`src/rtl/motor_command_arbiter.sv`:
```
// -----------------------------------------------------------------------------
// motor_command_arbiter
//
// Sits between the line-sensor direction decoder and the two H-bridge drivers.
// Picks either the autonomous line-follow command or a manual override, turns
// the selected command into per-wheel duty targets, sequences timed 90-degree
// pivot turns with a dead-time window on either side of the wheel reversal,
// and produces per-wheel PWM and direction outputs.
//
// Ports:
//   clk        system clock
//   rst_n      asynchronous active-low reset
//   line_dir   line-follow command {dir[1:0], intensity[1:0]}
//              dir: 00 proceed, 01 left, 10 right, 11 stop
//              intensity: 00 full, 01 veer, 10 hard, 11 90-degree
//   line_valid line_dir qualifier (strobe or level)
//   man_req    manual override request (level)
//   man_dir    manual command, same encoding as line_dir
//   man_grant  manual source currently owns the motors (registered)
//   pwm_l/r    per-wheel PWM (registered)
//   fwd_l/r    per-wheel direction, 1 = forward (registered)
//   busy       high while in a dead-time or turn state (registered)
//
// Optional feature (compile-time macro MOTOR_WATCHDOG_EN):
//   when defined, a line command that is not refreshed by line_valid within
//   WATCHDOG_CYCLES is replaced by stop while the manual source is not granted.
//   When undefined, the last valid line command persists indefinitely.
// -----------------------------------------------------------------------------
module motor_command_arbiter #(
  parameter int unsigned PWM_PERIOD      = 1000,
  parameter int unsigned DUTY_FULL       = 1000,
  parameter int unsigned DUTY_VEER       = 600,
  parameter int unsigned DUTY_HARD       = 300,
  parameter int unsigned TURN_CYCLES     = 25_000_000,
  parameter int unsigned DEAD_CYCLES     = 50_000,
  parameter int unsigned WATCHDOG_CYCLES = 12_500_000
) (
  input  logic       clk,
  input  logic       rst_n,
  input  logic [3:0] line_dir,
  input  logic       line_valid,
  input  logic       man_req,
  input  logic [3:0] man_dir,
  output logic       man_grant,
  output logic       pwm_l,
  output logic       pwm_r,
  output logic       fwd_l,
  output logic       fwd_r,
  output logic       busy
);

  // PWM counter and duty registers share one width so they compare directly.
  localparam int unsigned PwmMax = (PWM_PERIOD > DUTY_FULL) ? PWM_PERIOD : DUTY_FULL;
  localparam int unsigned PwmW   = $clog2(PwmMax + 1);
  localparam int unsigned TmrMax = (TURN_CYCLES > DEAD_CYCLES) ? TURN_CYCLES : DEAD_CYCLES;
  localparam int unsigned TmrW   = $clog2(TmrMax + 1);

  localparam logic [PwmW-1:0] CntLast  = PwmW'(PWM_PERIOD - 1);
  localparam logic [PwmW-1:0] DutyFull = PwmW'(DUTY_FULL);
  localparam logic [PwmW-1:0] DutyVeer = PwmW'(DUTY_VEER);
  localparam logic [PwmW-1:0] DutyHard = PwmW'(DUTY_HARD);
  localparam logic [TmrW-1:0] DeadLast = TmrW'(DEAD_CYCLES - 1);
  localparam logic [TmrW-1:0] TurnLast = TmrW'(TURN_CYCLES - 1);

  localparam logic [3:0] CmdStop = 4'b1111;

  typedef enum logic [2:0] {
    StIdle,
    StDrive,
    StDeadIn,
    StTurn,
    StDeadOut
  } state_e;

  state_e          state_q, state_d;
  logic [TmrW-1:0] tmr_q, tmr_d;
  logic            turn_left_q, turn_left_d;
  logic [3:0]      line_cmd_q, line_cmd_d;
  logic            man_grant_q, man_grant_d;
  logic [PwmW-1:0] cnt_q, cnt_d;
  logic [PwmW-1:0] tgt_l_q, tgt_l_d, tgt_r_q, tgt_r_d;
  logic [PwmW-1:0] duty_l_q, duty_l_d, duty_r_q, duty_r_d;
  logic            pwm_l_q, pwm_l_d, pwm_r_q, pwm_r_d;
  logic            fwd_l_q, fwd_l_d, fwd_r_q, fwd_r_d;
  logic            busy_q, busy_d;

  logic [3:0]      line_eff;
  logic [3:0]      sel_cmd;
  logic            sel_turn;
  logic            sel_stop;
  logic            wd_fire;
  logic            pivot;

  // ---------------------------------------------------------------------------
  // Line command watchdog
  // ---------------------------------------------------------------------------
`ifdef MOTOR_WATCHDOG_EN
  localparam int unsigned     WdW     = $clog2(WATCHDOG_CYCLES + 1);
  localparam logic [WdW-1:0]  WdLimit = WdW'(WATCHDOG_CYCLES);

  logic [WdW-1:0] wd_q, wd_d;

  // Saturates at the limit so the forced stop holds until the next line_valid.
  always_comb begin
    wd_d = wd_q;
    if (line_valid) begin
      wd_d = '0;
    end else if (wd_q != WdLimit) begin
      wd_d = wd_q + 1'b1;
    end
  end

  assign wd_fire = (wd_q == WdLimit) && !man_grant_q;

  always_ff @(posedge clk or negedge rst_n) begin
    if (!rst_n) begin
      wd_q <= '0;
    end else begin
      wd_q <= wd_d;
    end
  end
`else
  logic unused_wd_cycles;
  assign unused_wd_cycles = ^WATCHDOG_CYCLES;
  assign wd_fire          = 1'b0;
`endif

  // ---------------------------------------------------------------------------
  // Command selection
  // ---------------------------------------------------------------------------
  // A fresh line_valid is used in the same cycle so the target duty follows a
  // command change one cycle later; otherwise the latched command applies.
  always_comb begin
    line_eff = line_cmd_q;
    if (line_valid) begin
      line_eff = line_dir;
    end else if (wd_fire) begin
      line_eff = CmdStop;
    end
  end

  assign line_cmd_d = line_eff;
  assign sel_cmd    = man_req ? man_dir : line_eff;
  assign sel_turn   = ((sel_cmd[3:2] == 2'b01) || (sel_cmd[3:2] == 2'b10)) &&
                      (sel_cmd[1:0] == 2'b11);
  assign sel_stop   = (sel_cmd[3:2] == 2'b11);

  // Target duties from the selected command. A 90-degree command maps to the
  // pivot duties, which only matter once the turn sequence owns the wheels.
  always_comb begin
    tgt_l_d = DutyFull;
    tgt_r_d = DutyFull;
    unique case (sel_cmd[3:2])
      2'b00: begin
        tgt_l_d = DutyFull;
        tgt_r_d = DutyFull;
      end
      2'b01: begin
        if (sel_cmd[1:0] == 2'b10) begin
          tgt_l_d = DutyHard;
        end else if (sel_cmd[1:0] != 2'b11) begin
          tgt_l_d = DutyVeer;
        end
      end
      2'b10: begin
        if (sel_cmd[1:0] == 2'b10) begin
          tgt_r_d = DutyHard;
        end else if (sel_cmd[1:0] != 2'b11) begin
          tgt_r_d = DutyVeer;
        end
      end
      default: begin
        tgt_l_d = '0;
        tgt_r_d = '0;
      end
    endcase
  end

  // ---------------------------------------------------------------------------
  // Turn sequencer
  // ---------------------------------------------------------------------------
  always_comb begin
    state_d     = state_q;
    tmr_d       = tmr_q;
    turn_left_d = turn_left_q;
    man_grant_d = man_grant_q;
    unique case (state_q)
      StIdle, StDrive: begin
        // Arbitration is only live here; the grant is frozen during a turn.
        man_grant_d = man_req;
        if (sel_turn) begin
          state_d     = StDeadIn;
          tmr_d       = '0;
          turn_left_d = (sel_cmd[3:2] == 2'b01);
        end else if (sel_stop) begin
          state_d = StIdle;
        end else begin
          state_d = StDrive;
        end
      end
      StDeadIn: begin
        if (tmr_q == DeadLast) begin
          state_d = StTurn;
          tmr_d   = '0;
        end else begin
          tmr_d = tmr_q + 1'b1;
        end
      end
      StTurn: begin
        if (tmr_q == TurnLast) begin
          state_d = StDeadOut;
          tmr_d   = '0;
        end else begin
          tmr_d = tmr_q + 1'b1;
        end
      end
      StDeadOut: begin
        if (tmr_q == DeadLast) begin
          state_d = StDrive;
          tmr_d   = '0;
        end else begin
          tmr_d = tmr_q + 1'b1;
        end
      end
      default: begin
        state_d = StIdle;
        tmr_d   = '0;
      end
    endcase
  end

  // ---------------------------------------------------------------------------
  // Registered outputs, computed from next-state values so they line up with
  // the state they describe rather than lagging it by a cycle.
  // ---------------------------------------------------------------------------
  assign busy_d = (state_d == StDeadIn) || (state_d == StTurn) || (state_d == StDeadOut);

  // Reversed direction is presented on the last dead-in cycle and through TURN.
  assign pivot   = (state_d == StTurn) || ((state_d == StDeadIn) && (tmr_d == DeadLast));
  assign fwd_l_d = !(pivot && turn_left_d);
  assign fwd_r_d = !(pivot && !turn_left_d);

  assign cnt_d = (cnt_q == CntLast) ? '0 : cnt_q + 1'b1;

  // Applied duty changes only at the period wrap, except that dead-time forces
  // zero at once and the pivot duty is applied for the whole timed TURN window.
  always_comb begin
    duty_l_d = duty_l_q;
    duty_r_d = duty_r_q;
    if ((state_d == StDeadIn) || (state_d == StDeadOut)) begin
      duty_l_d = '0;
      duty_r_d = '0;
    end else if (state_d == StTurn) begin
      duty_l_d = DutyFull;
      duty_r_d = DutyFull;
    end else if (cnt_q == CntLast) begin
      duty_l_d = tgt_l_q;
      duty_r_d = tgt_r_q;
    end
  end

  assign pwm_l_d = (cnt_d < duty_l_d);
  assign pwm_r_d = (cnt_d < duty_r_d);

  always_ff @(posedge clk or negedge rst_n) begin
    if (!rst_n) begin
      state_q     <= StIdle;
      tmr_q       <= '0;
      turn_left_q <= 1'b0;
      line_cmd_q  <= CmdStop;
      man_grant_q <= 1'b0;
      cnt_q       <= '0;
      tgt_l_q     <= '0;
      tgt_r_q     <= '0;
      duty_l_q    <= '0;
      duty_r_q    <= '0;
      pwm_l_q     <= 1'b0;
      pwm_r_q     <= 1'b0;
      fwd_l_q     <= 1'b1;
      fwd_r_q     <= 1'b1;
      busy_q      <= 1'b0;
    end else begin
      state_q     <= state_d;
      tmr_q       <= tmr_d;
      turn_left_q <= turn_left_d;
      line_cmd_q  <= line_cmd_d;
      man_grant_q <= man_grant_d;
      cnt_q       <= cnt_d;
      tgt_l_q     <= tgt_l_d;
      tgt_r_q     <= tgt_r_d;
      duty_l_q    <= duty_l_d;
      duty_r_q    <= duty_r_d;
      pwm_l_q     <= pwm_l_d;
      pwm_r_q     <= pwm_r_d;
      fwd_l_q     <= fwd_l_d;
      fwd_r_q     <= fwd_r_d;
      busy_q      <= busy_d;
    end
  end

  assign man_grant = man_grant_q;
  assign pwm_l     = pwm_l_q;
  assign pwm_r     = pwm_r_q;
  assign fwd_l     = fwd_l_q;
  assign fwd_r     = fwd_r_q;
  assign busy      = busy_q;

endmodule

```
`config.mk`:
```
export PLATFORM = asap7
export DESIGN_NAME = motor_command_arbiter
export DESIGN_NICKNAME = d
export VERILOG_FILES = /design/src/rtl/motor_command_arbiter.sv
export SDC_FILE = /design/constraint.sdc
export NUM_CORES = 1
export LEC_CHECK = 0
export BUFFER_PORTS_ARGS = -buffer_cell BUFx2_ASAP7_75t_R
export CAP_MARGIN = 10
export CORE_ASPECT_RATIO = 1.2
export CORE_UTILIZATION = 56
export CORNER = TC
export DETAILED_ROUTE_END_ITERATION = 12
export GPL_TIMING_DRIVEN = 0
export PLACE_DENSITY = 0.77
export SLEW_MARGIN = 20
export SYNTH_ARGS = -nofsm -noshare
export SYNTH_HDL_FRONTEND = slang
export SYNTH_SLANG_ARGS = --single-unit
```
`constraint.sdc`:
```
# times in ps, capacitances in fF
create_clock -name clk -period 425 [get_ports clk]
set_input_delay 42.5 -clock clk [delete_from_list [all_inputs] [get_ports clk]]
set_output_delay 42.5 -clock clk [all_outputs]
set_load 1 [all_outputs]
```
# Word-level counts from Yosys, hierarchy flattened
# Index checks and enable logic that the tools add are counted.
# totals
reg_bits,89
output_inout_bits,6
wordCells,79
in_bits,12
# op_classes
n_reduce_logical,18
n_lt_le_gt_ge,2
muxes,25
add_sub_neg,2
eq_ne,17
# op_table
cell,count
$mux W10,8
$mux W25,3
$pmux W25 S3,1
$eq A25 B16 Y1 const B,2
$pmux W10 S2,2
$add A25 B1 Y25 const B,1
$eq A25 B25 Y1 const B,1
$lt A10 B10 Y1,2
$eq A3 B2 Y1 const B,4
$pmux W3 S4,1
$add A10 B1 Y10 const B,1
$eq A10 B10 Y1 const B,1
$mux W3,3
$mux W9,1
$eq A2 B2 Y1 const B,4
$mux W4,2
$reduce_or A2 Y1,4
$eq A3 B3 Y1 const B,2
$logic_or A1 B1 Y1,5
$logic_and A1 B1 Y1,4
$eq A3 B1 Y1 const B,1
$logic_not A1 Y1,3
$logic_not A3 Y1,1
$mux W1,3
other kinds (4),4

# Depth between registers and ports, before layout
# Gate-level depths: netlist of the first run.
# depth
word_depth,12
depth_mapped,13
depth_no_buf,11

# Least setup slack after synthesis of the first run
# OpenSTA, ideal clock, no wires.
# synth_path
path_type,reg-to-reg
startpoint,register tmr_q[1]
endpoint,register fwd_l_q (netlist: fwd_l)
period_less_slack_ps,487.7
setup_slack_ps,-62.7
n_path_buf,2
stages_incl_launch_ff,13
arrival_ps,465.9
setup_time_ps,21.8
cell_sequence,DFFASRHQNx1 > BUFx6f > OR5x1 > OR5x1 > BUFx6f > OR4x1 > OR5x1 > OA21x2 > AOI21x1 > NOR3x1 > AND5x1 > AO32x1 > NAND2x2
# synth_via
elab_chain_cells,8
# synth_rtl
item,line,rtl
start: declaration,76,"logic [TmrW-1:0] tmr_q, tmr_d;"
start signal: assignment,284,tmr_q <= tmr_d;
$add A25 B1 Y25 (tied with other cells),"206, 214, 222",
"$mux W25, on equally long branches","210, 202, 218",
$pmux W25 S3 (*),187,unique case (state_q)
via tmr_d[17],76,
$eq A25 B16 Y1 (*),239,assign pivot = (state_d == StTurn) || ((state_d == StDeadIn) && (tmr_d == DeadLast));
$logic_and A1 B1 Y1 (*),239,
$logic_or A1 B1 Y1 (*),239,
$logic_and A1 B1 Y1 (*),240,assign fwd_l_d = !(pivot && turn_left_d);
$logic_not A1 Y1 (*),240,
via fwd_l_d,84,"logic fwd_l_q, fwd_l_d, fwd_r_q, fwd_r_d;"
end signal: assignment,295,fwd_l_q <= fwd_l_d;
end: declaration,84,
# Mark *: on every way through the listed nets, which the timed path passes. The rest lies on a longest branch.
# A chain may end at the register's enable or synchronous reset.

# Worst setup path after layout of the first run
# layout_path
startpoint,register tmr_q[0]
endpoint,register fwd_l_q (netlist: fwd_l)
# The elaborated chain is that of the path after synthesis.

==> results of run 1 <==
==> cell usage after synthesis (all sizes together) (3+ instances only) <==
master / n
NOR3: 4
AO21: 35
OAI22: 3
AND3: 13
OR4: 14
XOR2: 3
NOR2: 21
MAJ: 3
AOI22: 3
AO32: 9
AND5: 7
XNOR2: 10
BUF: 39
OR2: 13
INV: 49
AO22: 3
OA22: 4
AOI21: 17
OR5: 10
OAI21: 14
OR3: 29
OA211: 11
OA31: 5
AND4: 8
AND2: 41
NAND2: 42
DFFASRHQN: 80
OA21: 21
==> stage by stage <==
stage                     hold WS, ps  TNS, ps  instances
final                           12.20   -165.3        767
after global routing            9.135   -190.0        767
after CTS                      0.3991   -161.4        761
after detailed placement        52.32   -303.9        704
after global placement          61.36   -304.0        702
after floorplan                 15.83   -168.1        596
==> power by group through the flow <==
stage                     logic, W  registers, W  clock network, W
final                     0.000151      0.000192          0.000143
after detailed placement  0.000121      0.000200                 0
after CTS                 0.000146      0.000192          0.000144
after global placement    0.000117      0.000200                 0
after global routing      0.000157      0.000193          0.000151
after floorplan           0.000103      0.000198                 0
==> sequential cells by signal (all words and copies together), names as in the netlist <==
name         flops
line_cmd_q       4
fwd_r            1
fwd_l            1
tgt_l_q          5
duty_r_q        10
turn_left_q      1
state_q          3
tgt_r_q          6
tmr_q           25
pwm_l            1
pwm_r            1
cnt_q           10
busy             1
duty_l_q        10
man_grant        1
==> layout make-up <==
cell class | count | share of cell area [%]
multi-input cells | 348 | 41.90
tie cells | 80 | 4.023
well taps | 90 | 3.017
flip-flops and latches | 80 | 34.86
inverters | 49 | 2.481
clock inverters | 7 | 1.576
plain buffers | 32 | 3.470
repair buffers | 72 | 7.610
clock buffers | 9 | 1.056
==> routing by layer <==
layer | wire [µm] | global-route usage (%) | vias to the layer above
M7 | 0 | 0 | -
M6 | 0 | 0 | 0
M5 | 51 | 3.010 | 0
M4 | 112 | 1.792 | 43
M3 | 832 | 23.52 | 309
M2 | 476 | 20.72 | 2980
M1 | - | - | 2023
==> worst max-delay path: stages (launching register included) <==
cell         delay [ps]
DFFASRHQNx1          59
BUFx3                24
BUFx6f               17
OR5x1                46
OR5x1                59
BUFx6f               26
OR4x1                38
OR5x1                46
OA21x2               29
AOI21x1              18
NOR3x1               15
AND5x1               25
AO32x1               42
NAND2x2              15
==> worst max path at each step <==
stage	startpoint	end
after global placement	tmr_q[2]	fwd_l
after floorplan	tmr_q[2]	pwm_l
after CTS	tmr_q[0]	fwd_l
after detailed placement	tmr_q[2]	fwd_l
after global routing	tmr_q[0]	fwd_l
final	tmr_q[0]	fwd_l
==> timing repair <==
action / CTS / global route
hold buffers: 5 / 2
endpoints found under the setup margin: 5 / 4
hold endpoints to repair: 24 / 2
resized for setup: 19 / 1
pin swaps: 27 / 7
setup buffers: 42 / 5
==> cells by family after synthesis <==
| kind of cell | after synthesis |
|---|---|
| adder cells (fa/ha/maj) | 3 |
| other | 1 |
| buffers and inverters | 88 |
| AND/OR/NAND/NOR | 203 |
| AO/OA/AOI/OAI | 129 |
| XOR/XNOR | 13 |
| flip-flops | 80 |
==> results.tsv, run 1 <==
metric	value	unit
grt_usage	10.19	%
root_buffer	BUFx4	
multi_input_area	36.45	µm²
fmax	2077	MHz
via_count	5355	
dpl-instance-area	79.81	µm²
skew	4.780	ps
die_x	12.34	µm
yosysUniqueCellTypes	37	
tightest_slew	100.7	ps
cp.arrival	530	ps
synth-adder-area-share	0.5480	%
syn_to_final_growth	21.09	%
netlist_top_cells_area	DFFASRHQNx1, AND2x2, NAND2x1	
hold_violations	0	
netlist_area	71.84	µm²
cts-buffers-inserted	9	
powerDensity	5588	nW/µm²
p_int	0.0003083	W
die_area	177.8	µm²
setup_violations	4	
synthXorXnorAreaFrac	2.902	%
synth_compound_area_share	20.60	%
path_clk_slew	28	ps
wl_per_cell	1.920	µm
io_pins	18	
syn_area_per_cell	0.1389	µm²
drv_slew	0	
ys_seq_area_share	42.22	%
synth_top_cell_area_share	42.22	%
failed_checks	negative setup slack	
swShare	36.55	%
cts_tree	done	
drt-initial-drc-count	149	
comb_power_share	31.1	%
dpl.hpwl	1.067	mm
drc	0	
wirelength	1.473	mm
rows	45	
p_clk_share	29.5	%
clkLatencyLatePin	67	ps
leakage	70.66	nW
rr_worst_depth	13	
core	124.7	µm²
synth_comb_area_leader	simple AND/OR/NAND/NOR gates	
netlist_instances	517	
rsz0062_at_grt	true	
ctsLongestPathBuffers	2	
ys_warn_count	1	
final.period_utilization	113.3	%
final_cell_mix	DFFASRHQNx1, TIEHIx1, BUFx3	
gp_congestion	0.5686	
hold_path_class	input pin to async pin	
slew_headroom	68.53	%
grt_pass1_wl	2.342	mm
status	finished, violations left	
drv_cap	0	
async_flop_share	100.0	%
p_sw	0.0001777	W
crit_fanout	8	
cts.sink_count	80	
drtPass1Iterations	3	
required	474	ps
total_power	0.0004861	W
die_height	14.41	µm
port_buffers	16	
period_needed	481.6	ps
diodes	0	
ir_drop	2738	µV
worst-setup-path-type	flop to flop	
synthSimpleGateAreaFrac	26.45	%
final_cell_area	86.98	µm²
worstReg2RegStart	tmr_q[0]	
routed_via_density	6.982	
final_nets	684	
grt_max_degree	31	
cts_max_level	3	
reg2reg_slack	-57	ps
grt_pass1_vias	4949	
grt_overflow	0	
seq_area	30.33	µm²
final_layout_size_suffix_gt1_share	35.16	%
finalWorstSetupSlack	-56.58	ps
seq_power_share	39.5	%
ant_nets	0	
r2r_end	fwd_l	
n_fill_cell	606	
final_util	69.78	%
synth_seq_cells	80	
start_util	57.63	%
setup.worst_path.end_class	flop	
synth-main-ff-cell	DFFASRHQNx1	
yosys.area.top_type	DFFASRHQNx1	
dp_slack	-84.56	ps
critical_path.startpoint_type	flop	
Note: power is estimated with default switching activity, not from simulation.
==> inputs of run 2 (changes only) <==
Settings changed: ABC_AREA set to 1, CORE_UTILIZATION 56 to 57, PLACE_DENSITY 0.77 to 0.78.
==> results.tsv, run 2 <==
metric	value	unit
yosysUniqueCellTypes	31	
yosysMostFrequentCell	NOR2x1	
hold_path_class	input pin to flop	
cts.sink_count	80	
grt_usage	10.20	%
synth_top_cell_area_share	35.63	%
clkLatencyLatePin	66	ps
grt_max_degree	31	
tightest_slew	125.7	ps
rows	49	
ys_seq_area_share	35.63	%
cts_tree	done	
p_int	0.0002258	W
drtPass1Iterations	3	
setup.worst_path.end_class	flop	
seq_power_share	48.1	%
cts_max_level	3	
path_clk_slew	28	ps
ys_warn_count	1	
required	473	ps
final.period_utilization	96.68	%
comb_power_share	10.4	%
hold_violations	0	
root_buffer	BUFx4	
netlist_area	85.12	µm²
slew_headroom	60.72	%
drt-initial-drc-count	110	
ant_nets	0	
critical_path.startpoint_type	flop	
top_register	tmr_q	
drv_cap	0	
netlist_top_cells_area	DFFASRHQNx1, NOR2x1, NAND2x1	
start_util	57.84	%
drt-m2-wl	513	µm
fmax	2434	MHz
skew	4.920	ps
syn_area_per_cell	0.1265	µm²
synth_seq_cells	80	
largest_reg_flops	25	
port_buffers	16	
die_height	15.39	µm
hold-worst-slack	11.51	ps
synth-main-ff-cell	DFFASRHQNx1	
ir_drop	2315	µV
syn_to_final_growth	19.66	%
cp.arrival	459	ps
route.m3.wl	995	µm
wl_per_cell	1.731	µm
netlist_instances	673	
grt_overflow	0	
swShare	33.36	%
routed_via_density	6.362	
cts-buffers-inserted	9	
core	147.2	µm²
final_cell_mix	NOR2x1, INVx1, NAND2x1	
period_needed	410.9	ps
layout_commonest_cell	NOR2x1	
drv_slew	0	
via_count	6038	
crit_fanout	10	
async_flop_share	100.0	%
powerDensity	3328	nW/µm²
final_nets	859	
io_pins	18	
worst-setup-path-type	flop to flop	
yosys.area.top_type	DFFASRHQNx1	
die_x	13.16	µm
diodes	0	
leakage	89.53	nW
drc	0	
grt_pass1_wl	2.651	mm
final_util	69.21	%
routed-wl-m4	96	µm
status	completed	
p_clk_share	41.5	%
wirelength	1.643	mm
dpl.hpwl	1.229	mm
die_area	202.4	µm²
grt_pass1_vias	5803	
final_layout_size_suffix_gt1_share	22.09	%
gp_congestion	0.5366	
ctsLongestPathBuffers	2	
setup_violations	0	
p_sw	0.0001131	W
synth_common_cells	NOR2x1, INVx1, NAND2x1	
==> run 2: cell count changes after synthesis, sizes merged, moves of 12 or more <==
cell   delta
OAI21    +46
NAND2    +62
OR3      -23
AOI21    +31
AND2     -16
INV      +63
BUF      -22
OR4      -12
AO21     -13
OA21     -16
NAND3    +18
NOR2    +101
==> run 2: worst max-delay path: stages, from the launching register on <==
cell and delay, ps:
DFFASRHQNx1 70, INVx1 24, OR3x1 44, AND2x2 31, INVx1 24, OAI21x1 18
NAND2x2 29, OAI21x1 19, BUFx3 36, NOR2x1 27, NOR2x1 17, OAI21x1 18
NOR3x1 18, AOI21x1 13
==> run 2: worst paths after layout <==
kind	end	cells after the start	slack [ps]	start
max in group asynchronous	line_cmd_q[2]	5	341	rst_n
min in group asynchronous	duty_r_q[8]	4	16	rst_n
min reg2reg	line_cmd_q[0]	1	58	line_cmd_q[0]
max reg2reg	pwm_r	13	14	state_q[0]
min	line_cmd_q[0]	4	12	line_dir[0]
max	pwm_r	13	14	state_q[0]
==> run 2: area by class of cell <==
cell class                 instances  area [µm²]
timing repair buffer              84       7.713
sequential                        80       30.33
fill                             732       45.31
clock inverter                     5      0.6998
buffer                            17       1.779
inverter                         112       4.972
multi-input combinational        463       48.92
tap                               98       2.858
tie                               80       3.499
clock buffer                      10       1.094
==> run 2: layer usage <==
layer	up-vias	share of wire [%]	global-route usage (%)
M2	3363	31	19.13
M6	0	0	0
M4	35	5.8	1.274
M7	-	0	0
M1	2370	-	-
M3	270	61	25.78
M5	0	2.2	2.596
==> run 2: repair_timing <==
item                                    in CTS  in global routing
endpoints found under the setup margin       5                  4
resized for setup                            6                 11
setup buffers                               27                 31
endpoints found under the hold margin       29                  7
hold buffers                                 7                  1
pin swaps                                    5                 11
==> run 2: cells by family after synthesis <==
group / synth area share, %
AND/OR/NAND/NOR: 34.55
AO/OA/AOI/OAI: 19.10
buffers and inverters: 7.691
flip-flops: 35.63
adder cells (fa/ha/maj): 0.1542
XOR/XNOR: 2.826
other: 0.05139
==> run 2: stage by stage <==
stage          TNS (ps)  cells  area, µm²  power [W]  worst slack [ps]
6_report              0    949      101.9  0.0003390             14.10
5_1_grt          -2.720    949      101.9  0.0003493            -1.564
4_1_cts               0    917      98.43  0.0003391             1.746
3_5_place_dp     -228.1    868      93.36  0.0001996            -66.63
3_3_place_gp     -205.8    866      92.70  0.0001976            -60.75
2_1_floorplan    -37.80    752      88.68  0.0001893            -19.04
==> run 2: power by group through the flow <==
stage | clock network [W] | registers, W | logic, W
final | 0.000141 | 0.000163 | 0.0000353
after global routing | 0.000149 | 0.000163 | 0.0000373
after CTS | 0.000143 | 0.000163 | 0.0000336
after detailed placement | 0 | 0.000168 | 0.0000315
after global placement | 0 | 0.000168 | 0.0000291
after floorplan | 0 | 0.000168 | 0.0000215
==> inputs of run 3 (changes only) <==
Settings changed: RECOVER_POWER set to 100, SKIP_LAST_GASP set to 1.
==> results.tsv, run 3 (synthesis results as in run 2) <==
metric	value	unit
rows	49	
slew_headroom	55.17	%
critical_path.startpoint_type	flop	
drv_cap	0	
final_cells	949	
swShare	33.42	%
grt_pass1_wl	2.651	mm
hold_violations	0	
dpl.hpwl	1.229	mm
drc	0	
status	completed	
period_needed	412.0	ps
drv_slew	0	
cts_max_level	3	
p_sw	0.0001125	W
ir_drop	2307	µV
die_area	202.4	µm²
grt_max_degree	31	
seq_power_share	48.4	%
grt_usage	10.20	%
hold_path_class	input pin to flop	
drtPass1Iterations	3	
worst-setup-path-type	flop to flop	
comb_power_share	9.9	%
cts_tree	done	
largest_reg_flops	25	
required	472	ps
layout_commonest_cell	NOR2x1	
skew	4.986	ps
leakage	87.97	nW
final.period_utilization	96.94	%
cp.arrival	459	ps
min_path_cells	4	
diodes	0	
p_int	0.0002241	W
wirelength	1.641	mm
total_power	0.0003367	W
fmax	2427	MHz
path_clk_slew	29	ps
core	147.2	µm²
powerDensity	3330	nW/µm²
setup.worst_path.end_class	flop	
via_count	6006	
die_height	15.39	µm
cts.sink_count	80	
root_buffer	BUFx4	
tightest_slew	143.5	ps
p_clk_share	41.7	%
dpl.cell_count	868	
die_x	13.16	µm
io_pins	18	
clkLatencyLatePin	66	ps
rsz0062_at_grt	true	
top_register	tmr_q	
ant_nets	0	
final_cell_mix	NOR2x1, INVx1, NAND2x1	
wl_per_cell	1.729	µm
grt_overflow	0	
final_layout_size_suffix_gt1_share	21.86	%
routed_via_density	6.329	
final_nets	859	
port_buffers	16	
ctsLongestPathBuffers	2	
syn_to_final_growth	18.77	%
crit_fanout	10	
start_util	57.84	%
setup_violations	0	
gp_congestion	0.5366	
rr_worst_depth	12	
grt_pass1_vias	5803	
drt-initial-drc-count	87	
cts-buffers-inserted	9	
-- run 3: cell count changes in the layout (fill, tap and decap cells not counted) --
cell,delta
BUFx16f,-2
NOR2x1,+2
NOR2x2,-2
BUFx6f,-1
BUFx3,-5
BUFx2,+8
-- run 3: worst max-delay path, stage by stage, from the launching register on --
cell and delay, ps:
DFFASRHQNx1 66, NOR2x1 22, NAND2x1 21, NOR2x1 36, INVx2 29, NOR2x1 22
BUFx2 41, OR3x1 52, INVx1 29, XOR2x2 32, NAND2x1 13, NOR2x1 15
AOI21x1 12
-- run 3: power groups by stage --
stage	logic, W	registers, W	clock network [W]
after floorplan	0.0000215	0.000168	0
after global placement	0.0000291	0.000168	0
after detailed placement	0.0000315	0.000168	0
after CTS	0.0000336	0.000163	0.000143
after global routing	0.0000352	0.000163	0.000149
final	0.0000332	0.000163	0.000140
-- run 3: worst paths after layout --
path	startpoint	end	slack [ps]
worst min register to register	line_cmd_q[0]	line_cmd_q[0]	58
worst max-delay path	cnt_q[1]	pwm_l	13
min in group asynchronous	rst_n	pwm_l	38
worst max register to register	cnt_q[1]	pwm_l	13
worst min-delay path	line_dir[0]	line_cmd_q[0]	11
max in group asynchronous	rst_n	line_cmd_q[2]	225
-- run 3: per-stage QoR --
step / instance area (µm²) / hold WS (ps) / worst slack (ps) / setup TNS (ps) / utilization (%)
5_1_grt: 101.1 / 7.805 / -3.125 / -4.509 / 68.69
3_3_place_gp: 92.70 / 57.74 / -60.75 / -205.8 / 62.99
6_report: 101.1 / 11.17 / 12.99 / 0 / 68.69
4_1_cts: 98.43 / 0.5029 / 1.746 / 0 / 66.88
2_1_floorplan: 88.68 / 15.83 / -19.04 / -37.80 / -
3_5_place_dp: 93.36 / 53.87 / -66.63 / -228.1 / 63.43
-- run 3: timing repair --
| item | in CTS | in global routing |
|---|---|---|
| resized for setup | 6 | 8 |
| hold buffers | 7 | 1 |
| setup buffers | 27 | 31 |
| pin swaps | 5 | 10 |
| setup endpoints to repair | 5 | 4 |
| hold endpoints to repair | 29 | 7 |
-- run 3: routing by layer --
metal  vias up  GRT usage, %  wire [µm]
M1        2370             -          -
M2        3338         19.13        515
M3         262         25.78        997
M4          36         1.274         90
M5           0         2.596         37
M6           0             0          0
M7           -             0          0
-- run 3: final cells by class --
cell class                 instances  area, µm²
multi-input combinational        463      48.80
fill                             742      46.07
sequential                        80      30.33
timing repair buffer              84      7.130
inverter                         112      4.972
tie                               80      3.499
tap                               98      2.858
buffer                            17      1.720
clock buffer                      10      1.094
clock inverter                     5     0.6998
